$ cat src/rtl/my_control_unit.sv
// rtl/my_control_unit.sv - instruction sequencer decoding mv/mvi/add/sub into datapath enables
module my_control_unit (
    input  logic       clk,
    input  logic       rst,
    input  logic       run,
    input  logic [8:0] instr,
    output logic [9:0] reg_enable_out,
    output logic [9:0] reg_enable_in,
    output logic       addsub,
    output logic       done,
    output logic       busy,
    output logic       illegal
);
    typedef enum logic [1:0] {IDLE, T1, T2, T3} state_t;

    localparam logic [2:0] OP_MV  = 3'b000;
    localparam logic [2:0] OP_MVI = 3'b001;
    localparam logic [2:0] OP_ADD = 3'b010;
    localparam logic [2:0] OP_SUB = 3'b011;

    state_t     state;
    state_t     state_nxt;
    logic [8:0] ir;
    logic [2:0] opc;
    logic [2:0] rx;
    logic [2:0] ry;
    logic       is_arith;

    assign opc      = ir[8:6];
    assign rx       = ir[5:3];
    assign ry       = ir[2:0];
    assign is_arith = (opc == OP_ADD) || (opc == OP_SUB);

    function automatic logic [9:0] sel(input logic [3:0] idx);
        sel = 10'b1 << idx;
    endfunction

    // IR is only written on the edge that leaves IDLE, so run/instr during busy are ignored
    always_ff @(posedge clk or negedge rst) begin
        if (!rst) begin
            state <= IDLE;
            ir    <= '0;
        end else begin
            state <= state_nxt;
            if (state == IDLE && run)
                ir <= instr;
        end
    end

    always_comb begin
        state_nxt = state;
        case (state)
            IDLE:    state_nxt = run ? T1 : IDLE;
            T1:      state_nxt = is_arith ? T2 : IDLE;
            T2:      state_nxt = T3;
            T3:      state_nxt = IDLE;
            default: state_nxt = IDLE;
        endcase
    end

    always_comb begin
        reg_enable_out = '0;
        reg_enable_in  = '0;
        addsub         = 1'b0;
        done           = 1'b0;
        illegal        = 1'b0;
        busy           = (state != IDLE);
        case (state)
            T1: begin
                case (opc)
                    OP_MV: begin
                        reg_enable_out = sel({1'b0, ry});
                        reg_enable_in  = sel({1'b0, rx});
                        done           = 1'b1;
                    end
                    OP_MVI: begin
                        reg_enable_out = sel(4'd9);
                        reg_enable_in  = sel({1'b0, rx});
                        done           = 1'b1;
                    end
                    OP_ADD, OP_SUB: begin
                        reg_enable_out = sel({1'b0, rx});
                        reg_enable_in  = sel(4'd9);
                    end
                    default: begin
                        done    = 1'b1;
                        illegal = 1'b1;
                    end
                endcase
            end
            T2: begin
                reg_enable_out = sel({1'b0, ry});
                reg_enable_in  = sel(4'd8);
                addsub         = (opc == OP_SUB);
            end
            T3: begin
                reg_enable_out = sel(4'd8);
                reg_enable_in  = sel({1'b0, rx});
                done           = 1'b1;
            end
            default: ;
        endcase
    end
endmodule

$ cat config.mk
export PLATFORM = ihp-sg13g2
export DESIGN_NAME = my_control_unit
export DESIGN_NICKNAME = d
export VERILOG_FILES = /design/src/rtl/my_control_unit.sv
export SDC_FILE = /design/constraint.sdc
export NUM_CORES = 1
export LEC_CHECK = 0
export BUFFER_PORTS_ARGS = -buffer_cell sg13g2_buf_2
export CELL_PAD_IN_SITES_DETAIL_PLACEMENT = 1
export CELL_PAD_IN_SITES_GLOBAL_PLACEMENT = 1
export CORE_MARGIN = 24
export CORE_UTILIZATION = 37
export DETAILED_ROUTE_END_ITERATION = 16
export GPL_TIMING_DRIVEN = 0
export PLACE_DENSITY_LB_ADDON = 0.1
export SYNTH_ARGS = -nofsm -noshare
export SYNTH_HDL_FRONTEND = slang
export SYNTH_SLANG_ARGS = --single-unit
$ cat constraint.sdc
create_clock -name clk -period 1.1 [get_ports clk]
set_input_delay 0.11 -clock clk [delete_from_list [all_inputs] [get_ports clk]]
set_output_delay 0.11 -clock clk [all_outputs]
set_load 0.005 [all_outputs]
Yosys cells after proc, flatten, opt, wreduce, memory -nomap -nowiden
Index checks and enable logic that the tools add are counted.
- bits in registers: 11
- RAM bits: 0
- input bits: 12
- memories kept: 0
- latch bits: 0
- bits in read-only memories: 0
- output and inout port bits: 24
- shift operators: 2
- order comparisons: 0
- multiplexer cells: 12
- equal/unequal tests: 6
- add/sub/neg operators: 0
- div/mod/pow operators: 0
- reduce and logical (&&, ||, !) cells: 8
- bitwise operators: 0
- $mul: 0
- operators with widths (operator ; number):
    $pmux 10 s3 ; 3
    $pmux 10 s2 ; 1
    $shl 1x3->10 const A ; 2
    $pmux 2 s4 ; 1
    $eq 3x2->1 const B ; 2
    $mux 1 ; 5
    $eq 2x2->1 const B ; 2
    $reduce_or 2->1 ; 2
    $reduce_or 4->1 ; 1
    $eq 3x1->1 const B ; 1
    $logic_not 3->1 ; 1
    $eq 2x1->1 const B ; 1
    $logic_not 2->1 ; 1
    $mux 2 ; 1
    $pmux 1 s2 ; 1
    $reduce_bool 2->1 ; 1
    $logic_and 1x1->1 ; 1
    $logic_or 1x1->1 ; 1

Logic depth before layout (Yosys ltp)
- word-level depth: 4
- mapped depth: 4
- depth with buffers taken out: 3

Worst setup path after synthesis
Ideal clock, no wire load.
- path kind: register to register
- start point: reg state[1]
- end point: reg ir[4]
- required time: 981 ps
- path buffers: 1
- setup slack: 295 ps
- arrival: 686 ps
- stages on the path, launching flop included: 5
- path through: dfrbpq_1 > or2_2 > or2_1 > buf_8 > mux2_1
- word-level cells in the longest chain between the ends: 2
- RTL lines (element ; line ; text):
    start, declared ; 21 ; state_t state;
    start signal, assigned ; 44 ; state <= state_nxt;
    $logic_not 2->1 ; 45 ; if (state == IDLE && run)
    $logic_and 1x1->1 ; 45 ;
    end signal, assigned ; 46 ; ir <= instr;
    end, declared ; 23 ; logic [8:0] ir;
Every way passes these cells.
A chain may end at the register's enable or synchronous reset.

Final worst setup path
- start point: reg state[0]
- end point: out reg_enable_out[5]
- word-level cells in the longest chain between the ends: 2
- elaborated cells on any way between the ends: 4
- classes of those cells: eq/ne (3); mux (1)
- RTL lines (element ; line ; text):
    $eq 2x2->1 / $eq 2x1->1 (equally long branches) ; 68 ; case (state)
    $pmux 10 s3 (*) ; 68 ;
    end, declared ; 7 ; output logic [9:0] reg_enable_out,
Every way passes the cells marked *; elsewhere a longest branch is shown, timed or not.

==> run summary <==
The flow ran to the end, and the final reports show no timing, DRC or antenna violations. The pre-antenna-repair detailed-routing pass consisted of 4 iterations. For the portion of total power attributed to sequential cells, the log shows 38.4%. The tools report the library cell used as clock root buffer as sg13g2_buf_2. The worst register-to-register path ends at ir[7].

On the final layout, the worst clock skew is 0.492 ps. The tool flagged a number of max-cap violations equal to 0. The number of warnings issued by yosys was 1; the maximum vdd drop was 18.3 mV. When the netlist entered floorplanning its net count stood at 109. Power comes to 2.63 mW. Worst min-delay path category: input pin to async pin.

Synthesis instantiated 23 different standard cells from the library. Cell internal power was estimated by the tool at 1.69 mW. Dividing the detail-routed via count by the number of cells gives 6.15. The first global-routing pass estimated 6480 µm of wire.

The relative max-transition margin was 90.9%; the transition at the pin with the smallest max-transition slack was 229 ps. The clock-pin transition on the worst setup and hold timing paths is 70 ps, and the count of input and output buffers is 35. The critical path in this run is classified as flop to primary output.

STA puts the critical path data arrival time at 970 ps. The share of the Yosys chip area taken by registers is 36.5%. The minimum period implied by the final worst setup slack was 1080 ps. For this block, the via count after detailed routing is 935. Measured along the y axis, the die boundary spans 111 µm.

The later pin in the worst-skew pair is clocked with a latency of 170 ps. The tools report the core box area as 3800 µm². The final routed DRC violation total came out at 0. Detailed routing placed a total of 139 µm of wire on Metal4. The tools report the worst reg-to-reg setup slack as 110 ps. Derived from the worst setup path, the maximum achievable clock frequency is 922 MHz. After routing the design area is 2100 µm².

The number of levels the H-tree was split into was 1. For this block, the initial DRC count from the detailed router was 112. The final global-route overflow total is 0, and the die boundary width is 111 µm. The clock network accounts for 5.5% of the total power. The endpoint class of the critical path was a primary output. The final routed wirelength across all metal layers was 4450 µm; the count of standard-cell rows was 16. Once routing completed, OpenROAD measured the worst setup slack at 15.4 ps. The fraction of final layout cells with drive strength greater than 1 is 44.7%, and the number of global-route vias before repair is 996. The die covers 12400 µm². The share of total power dissipated in combinational logic is 56.1%.

Fill cells in the final layout number 284. Entering global routing, the biggest net connects 9 pins. Setup repair after global routing could not meet its margin everywhere. The post-route clock period utilization was 98.6%.

In the final routing, the length of wire on Metal2 measures 2480 µm. The wire length per cell after detailed routing works out to 29.3 µm. The starting utilization of the core area was 38.8%.

Before CTS, the worst setup slack after placement is -11.6 ps. In this run, CTS created clock tree buffers numbering 3. The congestion estimate from routability-driven global placement came to 0.513. Proportion of total power due to net switching: 35.5%. After detailed placement, the design holds a cell count of 139. For this design the static power due to leakage is 103 nW. Number of buffers on the longest clock path: 2.

The Metal3 wirelength from detailed routing was 1830 µm. The tools report the number of antenna diodes as 0. The area added between synthesis and finish works out to 42.4%.

The worst reg2reg path depth is 5. Sum of net half-perimeters after detailed placement: 3410 µm. Dividing total power by cell area gives a power density of 1250 nW/µm². The count of nets left with antenna violations once routing finished came out at 0. Across the placement rows, the number of tap cells is 0.

In the final timing run, aggregate negative setup slack is 0 ps. The highest net fanout along the worst path works out to 8. The worst register-to-register path begins at state[1]. The run gives 55.3% as the utilization after layout. The max-slew violation total from the final report was 0; the post-synthesis average cell area was 15.2 µm².

The tools report the startpoint class of the critical path as a flop. The logs give 36 for the number of placed I/O pins and 1480 µm² for the post-synth design cell area. TritonCTS built the clock tree. The required time of the worst setup path was 990 ps; the number of instances in the synthesized netlist was 97.

Worst slack on hold paths: 128 ps. For this run, the post-layout net count is 165. Summing all placed instances gives a cell area of 1850 µm². The logs give 0.934 mW for the net switching power of the design and 0 for the number of hold violations in the final report.

Setup violations remaining at the end of the flow were counted as 0. The run gives 0 as the initial antenna violation count. In this run, synthesis produced a sequential element count of 11.

The logs give 4.74% for the global-route total usage across every layer and 0 for the max-fanout violation count. The number of sinks on the clock net is 11, and the final cell count without fillers is 152.
-- worst max-delay path, cell delays in order, from the launching register on --
cell,delay [ps]
sg13g2_dfrbpq_2,220
sg13g2_nor2b_2,120
sg13g2_buf_2,100
sg13g2_buf_8,90
sg13g2_nand4_1,120
sg13g2_nand3_1,80
sg13g2_buf_2,90
-- cells in the mapped netlist --
library cell,instances,area share (%)
sg13g2_nand4_1,12,8.8
sg13g2_o21ai_1,2,1.2
sg13g2_buf_4,1,0.98
sg13g2_nor2b_2,1,0.86
sg13g2_nor2b_1,6,3.7
sg13g2_and2_1,4,2.5
sg13g2_buf_8,1,1.6
sg13g2_nand2b_1,5,3.1
sg13g2_nand3b_1,4,3.4
sg13g2_or2_1,1,0.61
sg13g2_nand2_1,1,0.49
sg13g2_nor2_1,4,2.0
sg13g2_inv_1,3,1.1
sg13g2_nor4_1,2,1.5
sg13g2_nand3_1,12,7.4
sg13g2_dfrbpq_1,11,36
sg13g2_buf_2,4,2.5
sg13g2_or2_2,1,0.74
sg13g2_or4_1,4,3.9
sg13g2_and3_1,2,1.7
sg13g2_mux2_1,9,11
sg13g2_nor3_1,6,3.7
sg13g2_nor2_2,1,0.74
-- layout make-up --
cell class | instances | area, µm² | share of cell area, %
Buffer | 6 | 88.9 | 4.23
Clock buffer | 3 | 27.2 | 1.29
Clock inverter | 1 | 5.44 | 0.259
Inverter | 3 | 21.8 | 1.04
Multi-Input combinational cell | 77 | 891 | 42.4
Sequential cell | 11 | 548 | 26.1
Timing Repair Buffer | 51 | 521 | 24.8
-- state kept, by name, indices dropped and copies added (netlist names) --
| signal | flops |
|---|---|
| ir | 9 |
| state | 2 |
-- logic make-up after synthesis --
group           synth area share [%]
flops                           36.5
mux                             11.1
simple gates                    45.1
buf+inv                         6.14
compound gates                  1.23
-- what timing repair did --
action	4_1_cts	5_1_grt
pin swaps	0	8
hold buffers	0	0
setup endpoints to repair	16	20
setup buffers	4	5
gates resized for setup	13	19
-- layer usage --
metal   GRT usage (%)  up-vias  part of all wire (%)
Metal1              -      479                     -
Metal2           12.4      427                    56
Metal3           7.19       29                    41
Metal4              0        0                   3.1
Metal5              0        -                     0
-- power groups by stage --
stage	sequential, mW	clock (mW)	combinational (mW)
final	1.01	0.144	1.47
after detailed placement	0.988	0	1.13
after floorplan	0.936	0	0.735
after global routing	1.03	0.158	1.61
after global placement	0.979	0	1.03
after CTS	0.980	0.143	1.23
-- how the worst max path moves through the flow --
stage,start,endpoint,slack [ps],cells past startpoint
6_report,state[0],reg_enable_out[5],20,6
5_1_grt,ir[3],reg_enable_out[5],-70,4
4_1_cts,ir[5],reg_enable_out[7],3,6
3_5_place_dp,state[0],reg_enable_out[1],-10,6
3_3_place_gp,ir[8],reg_enable_in[4],170,5
2_1_floorplan,state[1],ir[4],300,4
-- cell usage in the layout (no fill, tap or decap), types with 3 or more instances in the layout --
cell,instances
sg13g2_and2_1,4
sg13g2_buf_1,10
sg13g2_buf_2,42
sg13g2_buf_4,3
sg13g2_buf_8,4
sg13g2_dfrbpq_1,6
sg13g2_dfrbpq_2,5
sg13g2_inv_1,3
sg13g2_mux2_1,9
sg13g2_nand2b_1,3
sg13g2_nand3_1,12
sg13g2_nand3b_1,4
sg13g2_nand4_1,12
sg13g2_nor2_1,3
sg13g2_nor2b_2,5
sg13g2_nor3_1,6
sg13g2_or4_1,4
Note: power is estimated with default switching activity, not from simulation.
